`src/rtl/stopwatch_ctrl.sv`:
```
// Start/stop/lap/reset run control for the stopwatch counter chain: button
// edge detection, run-state FSM and the clk/DIV count-enable prescaler.
module stopwatch_ctrl #(
    parameter int DIV = 50000
) (
    input  logic clk,
    input  logic aclr,
    input  logic start_stop,
    input  logic lap_reset,
    output logic enable,
    output logic clr,
    output logic freeze,
    output logic running
);

    localparam int N = $clog2(DIV);
    localparam logic [N-1:0] PS_LAST = N'(DIV - 1);
    localparam logic [N-1:0] PS_ONE  = N'(1);

    typedef enum logic [1:0] {
        S_IDLE,
        S_RUN,
        S_LAP,
        S_STOP
    } state_t;

    state_t         state_q, state_d;
    logic [2:0]     ss_sync_q, ss_sync_d;
    logic [2:0]     lr_sync_q, lr_sync_d;
    logic [N-1:0]   prescale_q, prescale_d;
    logic           start_q, start_d;
    logic           enable_q, enable_d;
    logic           clr_q, clr_d;
    logic           freeze_q, freeze_d;
    logic           running_q, running_d;

    logic           ss_press;
    logic           lr_press;
    logic           active_now;
    logic           active_next;

    // NOTE: every flop gets a value in the reset branch and is assigned with <=.
    always_ff @(posedge clk or negedge aclr) begin
        if (!aclr) begin
            state_q    <= S_IDLE;
            ss_sync_q  <= '0;
            lr_sync_q  <= '0;
            prescale_q <= '0;
            start_q    <= 1'b0;
            enable_q   <= 1'b0;
            clr_q      <= 1'b0;
            freeze_q   <= 1'b0;
            running_q  <= 1'b0;
        end else begin
            state_q    <= state_d;
            ss_sync_q  <= ss_sync_d;
            lr_sync_q  <= lr_sync_d;
            prescale_q <= prescale_d;
            start_q    <= start_d;
            enable_q   <= enable_d;
            clr_q      <= clr_d;
            freeze_q   <= freeze_d;
            running_q  <= running_d;
        end
    end

    // Bit 0/1 form the synchronizer; bit 2 is the delay stage for edge detection.
    always_comb begin
        ss_sync_d = {ss_sync_q[1:0], start_stop};
        lr_sync_d = {lr_sync_q[1:0], lap_reset};
        ss_press  = ss_sync_q[1] & ~ss_sync_q[2];
        lr_press  = lr_sync_q[1] & ~lr_sync_q[2];
    end

    // NOTE: defaults are assigned first so no path leaves a signal unassigned (no latch).
    always_comb begin
        state_d = state_q;
        clr_d   = 1'b0;
        unique case (state_q)
            S_IDLE: begin
                if (ss_press) begin
                    state_d = S_RUN;
                end else if (lr_press) begin
                    state_d = S_IDLE;
                    clr_d   = 1'b1;
                end
            end
            S_RUN: begin
                if (ss_press)      state_d = S_STOP;
                else if (lr_press) state_d = S_LAP;
            end
            S_LAP: begin
                if (ss_press)      state_d = S_STOP;
                else if (lr_press) state_d = S_RUN;
            end
            S_STOP: begin
                if (ss_press) begin
                    state_d = S_RUN;
                end else if (lr_press) begin
                    state_d = S_IDLE;
                    clr_d   = 1'b1;
                end
            end
            default: state_d = S_IDLE;
        endcase
    end

    // A fresh start spends one extra cycle at zero; a resume from STOP does not.
    always_comb begin
        active_now  = (state_q == S_RUN) || (state_q == S_LAP);
        active_next = (state_d == S_RUN) || (state_d == S_LAP);
        start_d     = (state_q == S_IDLE) && (state_d == S_RUN);
        prescale_d  = prescale_q;
        enable_d    = 1'b0;
        if ((state_q == S_IDLE) || (state_d == S_IDLE)) begin
            prescale_d = '0;
        end else if (active_now && active_next && !start_q) begin
            if (prescale_q == PS_LAST) begin
                prescale_d = '0;
                enable_d   = 1'b1;
            end else begin
                prescale_d = prescale_q + PS_ONE;
            end
        end
        freeze_d  = (state_d == S_LAP);
        running_d = active_next;
    end

    assign enable  = enable_q;
    assign clr     = clr_q;
    assign freeze  = freeze_q;
    assign running = running_q;

endmodule

```
`config.mk`:
```
export PLATFORM = ihp-sg13g2
export DESIGN_NAME = stopwatch_ctrl
export DESIGN_NICKNAME = d
export VERILOG_FILES = /design/src/rtl/stopwatch_ctrl.sv
export SDC_FILE = /design/constraint.sdc
export NUM_CORES = 1
export LEC_CHECK = 0
export BUFFER_PORTS_ARGS = -buffer_cell sg13g2_buf_4
export CAP_MARGIN = 15
export CORE_MARGIN = 30
export CORE_UTILIZATION = 53
export DETAILED_ROUTE_END_ITERATION = 8
export PLACE_DENSITY = 0.87
export SLEW_MARGIN = 20
export SYNTH_ARGS = -nofsm -noshare
export SYNTH_HDL_FRONTEND = slang
export SYNTH_SLANG_ARGS = --single-unit
```
`constraint.sdc`:
```
create_clock -name clk -period 1.1 [get_ports clk]
set_input_delay 0.055 -clock clk [delete_from_list [all_inputs] [get_ports clk]]
set_output_delay 0.055 -clock clk [all_outputs]
set_load 0.02 [all_outputs]
```
-- Word level (Yosys, flattened, before mapping)
Cells that the tools add are included.
- reduce and logical (&&, ||, !) cells: 11
- multiplexer cells: 16
- bitwise operators: 4
- equal/unequal tests: 6
- add/sub/neg operators: 1
- operator list (operator ; number):
    16-bit 2-to-1 mux ; 3
    16-bit by 1-bit adder with 16-bit output, second input constant ; 1
    16-bit equality test, second input constant ; 1
    2-bit 2-to-1 mux ; 6
    2-bit equality test, second input constant ; 3
    1-bit 2-to-1 mux ; 6
    2-bit one-hot mux with 3 select lines ; 1
    2-bit by 1-bit equality test with 1-bit output, second input constant ; 2
    2-bit logical NOT ; 2
    1-bit logical AND ; 3
    1-bit logical OR ; 3
    1-bit AND ; 2
    1-bit NOT ; 2
    2-bit nonzero test ; 1
    2-bit OR reduction ; 1
    1-bit logical NOT ; 1
- output and inout bits: 4
- bits of input ports: 4
- flip-flop bits (word level): 29

-- Depth between registers and ports, before layout
Gate-level depths: netlist of run 1.
- word-level depth: 11
- depth in mapped cells: 7
- depth with buffers taken out: 5

-- Least setup slack after synthesis of run 1
No wires, ideal clock.
- path kind: register -> register
- start point: register state_q[0]
- end point: register prescale_q[8]
- stages on the path, launching flop included: 8
- data arrival time: 0.951 ns
- library setup time: 0.123 ns
- required time: 0.977 ns
- slack: 0.026 ns
- path buffers: 2
- clock period less this slack: 1.074 ns
- cells stage by stage: dfrbpq_1 > buf_8 > xnor2_1 > or3_1 > buf_4 > or3_1 > nand2b_1 > a21oi_2
- word-level cells in the longest chain between the ends: 8
- RTL lines (item ; line ; text):
    start: declaration ; 27 ; state_t state_q, state_d;
    start signal: assignment ; 55 ; state_q <= state_d;
    2-bit equality test (tied with other cells) ; 79 ; unique case (state_q)
    2-bit OR reduction (no source line) (tied with other cells) ; - ;
    2-bit one-hot mux with 3 select lines ; 79 ;
    2-bit by 1-bit equality test with 1-bit output or 2-bit equality test (tied branches) ; 111 ; active_next = (state_d == S_RUN) || (state_d == S_LAP);
    1-bit logical OR ; 111 ;
    1-bit logical AND (2 in series) ; 117 ; end else if (active_now && active_next && !start_q) begin
    2-bit nonzero test (no source line) ; - ;
    end signal: assignment ; 58 ; prescale_q <= prescale_d;
    end: declaration ; 30 ; logic [N-1:0] prescale_q, prescale_d;
Parallel ways exist; a longest one is shown, timed or not.
A chain may end at the register's enable or synchronous reset.

-- Worst setup path after layout of run 1
- start point: register prescale_q[1]
- end point: register prescale_q[8]
- word-level cells in the longest chain between the ends: 4
- RTL lines (item ; line ; text):
    16-bit by 1-bit adder with 16-bit output or 16-bit equality test (tied branches) ; 122, 118 ;
    16-bit 2-to-1 mux * ; 118 ; if (prescale_q == PS_LAST) begin
    16-bit 2-to-1 mux * ; 117 ;
    16-bit 2-to-1 mux * ; 115 ; if ((state_q == S_IDLE) || (state_d == S_IDLE)) begin
Mark *: on every way between the ends. The rest lies on a longest branch, timed or not. The select of a mux whose other input is x is not followed.

==> results.cfg, run 1 <==
[run_status]
status = finished with violations
violations = negative setup slack

[layout]
insertedDiodeCount = 0
syn_to_final_growth_pct = 20.9
fin_area_sq_um = 2980
num-nets-final = 177
drive_gt1_share_pct = 26.4
instances_no_fill = 174

[timing]
fin_skew_ns = 0.00970
fin_crit_sh_pct = 103
fin_tns_setup_ns = -0.124
finalHoldViolations = 0
max_freq_mhz = 882
drv_fanout = 0
drv_slew = 0
maxSlewHeadroom_pct = 90.0
worstMarginPinSlew_ns = 0.251
layout_setup_ws_ns = -0.0342
rsz0062_at_grt = yes
period_needed_ns = 1.13
hold-worst-slack_ns = 0.0417
setup_violations = 6

[hold_path]
hp-class = primary input to async pin

[synth]
synth_area_leaders = dfrbpq_1 58%, xnor2_1 7.6%, nor4_2 6.2%
synthTopCellsByCount = 29 x dfrbpq_1, 18 x nor2_1, 13 x xnor2_1, 7 x inv_1, 7 x nor4_2
yosysTopAreaCell = dfrbpq_1
synthFlopType = dfrbpq_1
yosysSeqAreaShare_pct = 57.6
synth_fp_nets = 129
yosysTopAreaCellShare_pct = 57.6
ys_seq_elements = 29
synthCells = 125
synth.most_common_cell = dfrbpq_1
synth_area_sq_um = 2470
yosys_warnings = 1
yosysUniqueCellTypes = 25
syn_area_per_cell_sq_um = 19.7

[placed_design]
place.gp.congestion = 0.460
dpl_cell_area_sq_um = 2700
place_hpwl_um = 3000
placedCellCount = 151
numPortBuffers = 7
post-place-ws_ns = -0.0551

[flow_run]
cap_violations = 0

[setup_path]
worstRegToRegCells = 7
crit_required_ns = 1.19
rrSetupSlack_ns = -0.03
crit_arrival_ns = 1.22
critPathCaptureType = flop
crit_type = flop to flop
r2r-start = prescale_q[1]$_DFFE_PN0P_
cp-startpoint = prescale_q[1]$_DFFE_PN0P_
endpoint = prescale_q[8]$_DFFE_PN0P_
crit_fanout = 2
startpoint_type = flop
r2r-end = prescale_q[8]$_DFFE_PN0P_

[power_and_ir_drop]
peakVddDrop_uv = 5840
power_density_nw_per_um2 = 820
leakagePower_nw = 107

[floorplan]
fp-row-count = 17
fp.dieH_um = 128
die_w_um = 128
dieArea_sq_um = 16400
nWellTaps = 0
core_area_sq_um = 4350
start_util_pct = 56.7
io_pins = 8

[routing]
metal2Wirelength_um = 2510
wl_um = 4400
wl_metal4_um = 307
wl_per_cell_um = 25.3
vias = 1067
first_pass_iters = 4
viasPerCell = 6.13
top_layer_used = Metal4
route.detailed.drc = 0
first_iter_violations = 85
wl_metal3_um = 1590
drtAntennaViolNets = 0

[global_routing]
antenna_found_initial = 0
grt_max_degree = 9
grt_usage_pct = 3.66
grt_pass1_vias = 1097
grt_pass1_wl_um = 6540
grt-ovfl-total = 0

[clock_tree]
cts_tree = done
htree_levels = 3
clock_latency_ns = 0.22
cts_buffer_depth = 2
cts_inserted_buffers = 9
clk_pin_slew_ns = 0.05
cts-root-buf = buf_2
cts.sinks = 29
==> kinds of logic after synthesis <==
| kind of cell | Yosys count | share of synthesized area, % |
|---|---|---|
| DFF | 29 | 57.6 |
| muxes | 1 | 0.735 |
| AOI/OAI and AO/OA | 4 | 1.76 |
| and+or+nand+nor | 63 | 26.2 |
| xor gates and xnor gates | 17 | 10.0 |
| buffers and inverters | 11 | 3.75 |
==> per-layer routing <==
| metal | GRT usage (%) | vias to the layer above |
|---|---|---|
| Metal1 | - | 540 |
| Metal2 | 10.1 | 480 |
| Metal3 | 5.09 | 47 |
| Metal4 | 0 | 0 |
| Metal5 | 0 | - |
==> critical path: stages, from the launching register on <==
cell and delay [ns]:
dfrbpq_2 0.20, nand4_1 0.14, buf_2 0.13, nor4_2 0.13, nand4_1 0.18, buf_1 0.12, nand3_1 0.06, a21oi_2 0.05
==> placed cells by master, fill, tap and decap left out <==
cell type	instances
a21oi_2	1
a22oi_1	1
and3_1	1
buf_1	24
buf_2	13
buf_4	8
buf_8	3
dfrbpq_1	21
dfrbpq_2	8
dlygate4sd3_1	2
inv_1	10
mux2_1	1
nand2_1	6
nand2b_1	5
nand3_1	6
nand4_1	4
nor2_1	17
nor2_2	1
nor2b_1	3
nor2b_2	1
nor3_1	2
nor3_2	2
nor4_1	1
nor4_2	8
o21ai_1	2
or2_1	3
or2_2	1
or3_1	2
xnor2_1	13
xor2_1	4
==> power breakdown <==
part	internal [W]	total, W	switching, W
clock network	0.000168	0.000401	0.000233
logic	0.000213	0.000462	0.000250
registers	0.00155	0.00158	0.0000285
total	0.00193	0.00245	0.000511
==> layout make-up <==
class,instances,area [sq um]
Sequential cell,29,1440
Fill cell,177,1370
Multi-Input combinational cell,85,982
Timing Repair Buffer,41,430
Clock buffer,9,81.6
Inverter,7,38.1
Clock inverter,3,16.3
==> registers in the layout, summed over array words and instances, names as in the netlist <==
name        cells
enable          1
ss_sync_q       3
prescale_q     16
lr_sync_q       3
running         1
clr             1
start_q         1
state_q         2
freeze          1
==> timing repair <==
action / 4_1_cts / 5_1_grt
pin swaps: 3 / 8
setup buffers: 3 / 6
resized for setup: 3 / 17
hold buffers: 2 / 0
setup endpoints to repair: 9 / 14
hold endpoints to repair: 2 / 0
==> through the flow <==
step	utilization [%]	total power [W]
2_1_floorplan	-	0.00183
3_3_place_gp	62.1	0.00196
3_5_place_dp	62.1	0.00199
4_1_cts	66.0	0.00239
5_1_grt	68.6	0.00254
6_report	68.6	0.00245
==> worst min path at each step <==
stage / to / depth (start not counted) / start / slack (ns)
3_3_place_gp: lr_sync_q[0]$_DFF_PN0_ / 1 / lap_reset / 0.15
4_1_cts: running$_DFF_PN0_ / 1 / aclr / 0.03
5_1_grt: running$_DFF_PN0_ / 1 / aclr / 0.01
2_1_floorplan: lr_sync_q[0]$_DFF_PN0_ / 0 / lap_reset / 0.09
6_report: running$_DFF_PN0_ / 1 / aclr / 0.04
3_5_place_dp: lr_sync_q[0]$_DFF_PN0_ / 1 / lap_reset / 0.15
No activity file was read; power rests on OpenSTA's default activity.
==> run 2: changes to the inputs <==
PLACE_DENSITY = 0.77   (was 0.87)
==> run 2 against run 1 <==
Net effect:
- the flow now finishes without violations
- worst setup slack gained 0.039 ns
- clock-buffer cell count is the same
- cell count grew 1.1%
- core utilization shrank 0.38 points
- design area shrank 0.55%
- sequential power is essentially flat
- critical path depth is the same
- combinational power shrank 7.8%
- total power shrank 1.6%
==> results.cfg, run 2 (synthesis gave the netlist of run 1 again) <==
[run_status]
status = completed

[layout]
num-nets-final = 179
fillCellCount = 200
drive_gt1_share_pct = 22.7
seq_area_sq_um = 1420
fin_area_sq_um = 2970
top_regs = prescale_q x16, lr_sync_q x3, ss_sync_q x3
multi_input_area_sq_um = 987
syn_to_final_growth_pct = 20.2
layout_common_cells = 27 x dfrbpq_1, 25 x buf_1, 18 x nor2_1
insertedDiodeCount = 0
top_register = prescale_q
layout_commonest_cell = dfrbpq_1
largest_register_ffs = 16

[placed_design]
place.gp.congestion = 0.466
numPortBuffers = 7
place_hpwl_um = 2740
dpl_cell_area_sq_um = 2720

[routing]
first_iter_violations = 38
vias = 979
first_pass_iters = 4
wl_um = 3730
wl_per_cell_um = 21.2
route.detailed.drc = 0
wl_metal4_um = 46
wl_metal3_um = 1610
drtAntennaViolNets = 0
viasPerCell = 5.56
metal2Wirelength_um = 2080

[global_routing]
grt-ovfl-total = 0
grt_pass1_wl_um = 6000
grt_max_degree = 9
grt_pass1_vias = 1037
antenna_found_initial = 0
grt_usage_pct = 3.43

[floorplan]
nWellTaps = 0
fp-row-count = 17
io_pins = 8
dieArea_sq_um = 16400
core_area_sq_um = 4350
fp.dieH_um = 128
start_util_pct = 56.7
die_w_um = 128

[clock_tree]
cts.sinks = 29
cts_inserted_buffers = 9
htree_levels = 3
clock_latency_ns = 0.23
cts_tree = done
cts-root-buf = buf_2
clk_pin_slew_ns = 0.05
cts_buffer_depth = 2

[setup_path]
crit_fanout = 5
path_cells = nand4_1 -> buf_2 -> or2_1 -> buf_2 -> nor4_2 -> xnor2_1 -> nor2_1
critPathCaptureType = flop
startpoint_type = flop
crit_required_ns = 1.21
crit_arrival_ns = 1.21
critPathSlowestCell = dfrbpq_1
path_common_cell = buf_2
crit_type = flop to flop
worstRegToRegCells = 7
slowest_delay_ns = 0.19
rrSetupSlack_ns = 0.005

[power_and_ir_drop]
leakagePower_nw = 104
swShare_pct = 20.6
p_seq_share_pct = 65.6
peakVddDrop_uv = 7300
internal-power_w = 0.00191
clkPwrFrac_pct = 16.7
combPwrFrac_pct = 17.7
p_sw_w = 0.000496
power_density_nw_per_um2 = 811

[timing]
maxSlewHeadroom_pct = 89.6
fin_crit_sh_pct = 99.5
worstMarginPinSlew_ns = 0.260
rsz0062_at_grt = yes
fin_skew_ns = 0.00680
drv_fanout = 0
period_needed_ns = 1.09
drv_slew = 0
fin_tns_setup_ns = 0
setup_violations = 0
finalHoldViolations = 0
max_freq_mhz = 913

[flow_run]
cap_violations = 0

[hold_path]
holdPathStages = 0
hp-class = flop to flop
[run 2: cell types whose count changed in the layout (fill, tap and decap cells not counted), moves of 2 or more]
cell      delta
buf_2        +3
buf_8        -2
dfrbpq_1     +6
dfrbpq_2     -6
[run 2: final timing paths]
check,from,end
max,prescale_q[3]$_DFFE_PN0P_,prescale_q[13]$_DFFE_PN0P_
min,lr_sync_q[0]$_DFF_PN0_,lr_sync_q[1]$_DFF_PN0_
max reg2reg,prescale_q[3]$_DFFE_PN0P_,prescale_q[13]$_DFFE_PN0P_
min reg2reg,lr_sync_q[0]$_DFF_PN0_,lr_sync_q[1]$_DFF_PN0_
max in group asynchronous,aclr,running$_DFF_PN0_
min in group asynchronous,aclr,prescale_q[9]$_DFFE_PN0P_
[run 2: final cells by class]
| cell class | count | area share [%] |
|---|---|---|
| Multi-Input combinational cell | 85 | 33.3 |
| Sequential cell | 29 | 48.0 |
| Inverter | 7 | 1.28 |
| Clock buffer | 9 | 2.75 |
| Clock inverter | 3 | 0.550 |
| Timing Repair Buffer | 43 | 14.1 |
[run 2: worst max-delay path, delay by kind of cell (launching register included)]
kind                   cells  cell delay, ns
flip-flops                 1            0.19
XOR/XNOR                   1            0.12
AND/OR/NAND/NOR            4            0.44
buffers and inverters      2            0.23
[run 2: per-layer routing]
metal   part of all wire [%]  global-route usage (%)  vias to the layer above
Metal5                     0                       0                        -
Metal3                    43                    5.29                        6
Metal1                     -                       -                      540
Metal2                    56                    8.83                      433
Metal4                   1.2                       0                        0
[run 2: repair_timing]
action                                  CTS  global route
pin swaps                                10             8
endpoints found under the hold margin     2             2
resized for setup                         2            10
setup buffers                             1             6
endpoints found under the setup margin    7            16
gates cloned                              0             0
hold buffers                              2             1
[run 2: power by group through the flow]
| stage | Combinational [W] | Clock [W] | Sequential, W |
|---|---|---|---|
| final | 0.000426 | 0.000401 | 0.00158 |
| after global routing | 0.000468 | 0.000451 | 0.00158 |
| after CTS | 0.000407 | 0.000414 | 0.00158 |
| after detailed placement | 0.000392 | 0 | 0.00159 |
| after global placement | 0.000377 | 0 | 0.00159 |
| after floorplan | 0.000207 | 0 | 0.00162 |
[run 2: through the flow]
step	instances	hold slack, ns	util, %	total power, W	worst slack (ns)
6_report	176	0.195	68.2	0.00241	0.00530
5_1_grt	176	0.201	68.2	0.00250	-0.0661
2_1_floorplan	125	0.0872	-	0.00183	0.0263
3_5_place_dp	154	0.148	62.6	0.00199	0.00137
3_3_place_gp	154	0.148	62.6	0.00197	-0.00505
4_1_cts	169	0.0148	65.8	0.00240	-0.00639
==> run 3: changes to the inputs <==
ABC_AREA = 1   (was not set)
REMOVE_ABC_BUFFERS = 1   (was not set)
==> run 3 against run 2 <==
Net effect:
- clock power is essentially flat
- sequential share of layout area grew 1.5 points
- critical path depth grew 2
- worst hold slack gained 0.0019 ns
- total power shrank 0.59%
- combinational power shrank 15%
- synthesized area is essentially flat
- synthesized cell count grew 26%
- worst setup slack gained 0.034 ns
- largest power group unchanged
- highest routed layer is now Metal5
- critical path type unchanged
- fmax grew 3.2%
- design area shrank 2.8%
==> results.cfg, run 3 <==
[run_status]
status = completed

[floorplan]
start_util_pct = 56.8
core_area_sq_um = 4350
dieArea_sq_um = 16500
fp.dieH_um = 128
io_pins = 8
fp-row-count = 17
die_w_um = 128
nWellTaps = 0

[global_routing]
grt_pass1_wl_um = 5980
grt_usage_pct = 3.30
grt-ovfl-total = 0
grt_pass1_vias = 1110
antenna_found_initial = 0
grt_max_degree = 9

[clock_tree]
htree_levels = 3
clk_pin_slew_ns = 0.05
cts_buffer_depth = 2
cts-root-buf = buf_2
clock_latency_ns = 0.23
cts.sinks = 29
cts_tree = done
cts_inserted_buffers = 9

[layout]
syn_to_final_growth_pct = 16.8
layout_commonest_cell = inv_1
num-nets-final = 201
multi_input_area_sq_um = 882
drive_gt1_share_pct = 22.7
top_register = prescale_q
top_regs = prescale_q x16, lr_sync_q x3, ss_sync_q x3
instances_no_fill = 198
layout_common_cells = 30 x inv_1, 24 x dfrbpq_1, 22 x nand2_1
fillCellCount = 210
largest_register_ffs = 16
seq_area_sq_um = 1430
insertedDiodeCount = 0

[placed_design]
numPortBuffers = 7
place_hpwl_um = 2490
place.gp.congestion = 0.474
post-place-ws_ns = -0.00271
placedCellCount = 170

[synth]
synth_area_leaders = dfrbpq_1 58%, nand2_1 6.8%, inv_1 6.0%
synthFlopType = dfrbpq_1
synthCells = 157
yosysSeqAreaShare_pct = 57.5
yosysTopAreaCell = dfrbpq_1
synth.most_common_cell = dfrbpq_1
yosysTopAreaCellShare_pct = 57.5
yosysUniqueCellTypes = 22
yosys_warnings = 1
synthTopCellsByCount = 29 x dfrbpq_1, 27 x inv_1, 23 x nand2_1, 20 x nor2_1, 11 x nand3_1
syn_area_per_cell_sq_um = 15.7
ys_seq_elements = 29
synth_area_sq_um = 2470

[timing]
drv_fanout = 0
setup_violations = 0
drv_slew = 0
rsz0062_at_grt = yes
maxSlewHeadroom_pct = 90.8
max_freq_mhz = 943
fin_skew_ns = 0.00876
period_needed_ns = 1.06
layout_setup_ws_ns = 0.0391
hold-worst-slack_ns = 0.197
finalHoldViolations = 0
worstMarginPinSlew_ns = 0.232
fin_tns_setup_ns = 0
fin_crit_sh_pct = 96.4

[setup_path]
critPathCaptureType = flop
worstRegToRegCells = 9
crit_fanout = 3
crit_arrival_ns = 1.17
crit_type = flop to flop
r2r-end = prescale_q[9]$_DFFE_PN0P_
rrSetupSlack_ns = 0.04
r2r-start = prescale_q[0]$_DFFE_PN0P_
startpoint_type = flop
crit_required_ns = 1.21

[power_and_ir_drop]
finalPower_w = 0.00239
leakagePower_nw = 107
peakVddDrop_uv = 8350
power_density_nw_per_um2 = 829

[routing]
vias = 1067
wl_um = 3490
first_iter_violations = 66
drtAntennaViolNets = 0
viasPerCell = 5.39
wl_per_cell_um = 17.6
first_pass_iters = 4
route.detailed.drc = 0

[hold_path]
holdCritStartpoint = ss_sync_q[0]$_DFF_PN0_
hp-class = flop to flop
holdPathStages = 0
hold_end = ss_sync_q[1]$_DFF_PN0_

[flow_run]
cap_violations = 0
[run 3: changes by cell type after synthesis, sizes merged, moves of 4 or more]
cell and change:
o21ai +4, nand2 +26, xor2 -4, a21oi +8
nand3 +5, or2 -4, xnor2 -11, nor4 -9
inv +23, nor2b -4, nor2 +6
[run 3: worst max-delay path, cell delays in order, from the launching register on]
cell and delay (ns):
dfrbpq_2 0.21, nand2_2 0.06, nor2_2 0.09, nand3_1 0.18
buf_1 0.12, nor3_2 0.08, nand2_1 0.08, nor2_2 0.06
nor2_1 0.04, nor2_1 0.04
[run 3: how the worst max path moves through the flow]
| stage | from | to | depth (start not counted) |
|---|---|---|---|
| 6_report | prescale_q[0]$_DFFE_PN0P_ | prescale_q[9]$_DFFE_PN0P_ | 9 |
| 5_1_grt | state_q[1]$_DFF_PN0_ | prescale_q[11]$_DFFE_PN0P_ | 10 |
| 4_1_cts | state_q[0]$_DFF_PN0_ | prescale_q[11]$_DFFE_PN0P_ | 9 |
| 3_5_place_dp | state_q[0]$_DFF_PN0_ | prescale_q[8]$_DFFE_PN0P_ | 7 |
| 3_3_place_gp | state_q[0]$_DFF_PN0_ | prescale_q[8]$_DFFE_PN0P_ | 7 |
| 2_1_floorplan | state_q[0]$_DFF_PN0_ | prescale_q[8]$_DFFE_PN0P_ | 7 |
[run 3: logic make-up after synthesis]
family,Yosys count,share of synthesized area (%)
xor+xnor,2,1.18
compound gates,16,6.17
buf+inv,31,7.35
simple gates,79,27.8
flops,29,57.5
[run 3: final cells by class]
cell class / instances / share of cell area (%)
clock buffers: 9 / 2.83
flip-flops and latches: 29 / 49.6
inverters: 30 / 5.97
multi-input cells: 97 / 30.6
repair buffers: 30 / 10.5
clock inverters: 3 / 0.566
[run 3: routing by layer]
metal | up-vias | routed length, um | global-route usage (%)
Metal4 | 2 | 92 | 0
Metal3 | 16 | 1580 | 5.49
Metal1 | 588 | - | -
Metal5 | - | 4 | 0
Metal2 | 461 | 1810 | 8.00
[run 3: per-stage QoR]
stage	util [%]	area, sq um
floorplan	-	2460
global placement	60.1	2610
detailed placement	60.1	2610
CTS	63.7	2770
global route	66.3	2880
finish	66.3	2880
[run 3: power by group]
group          internal [W]  switching, W  total (W)
Combinational      0.000146      0.000217   0.000363
Sequential          0.00158     0.0000501    0.00163
Clock              0.000168      0.000234   0.000402
Total               0.00189      0.000501    0.00239
[run 3: what timing repair did]
| item | CTS | global route |
|---|---|---|
| endpoints found under the setup margin | 5 | 12 |
| pin swaps | 0 | 10 |
| hold endpoints to repair | 2 | 2 |
| resized for setup | 0 | 9 |
| setup buffers | 3 | 10 |
| hold buffers | 2 | 1 |
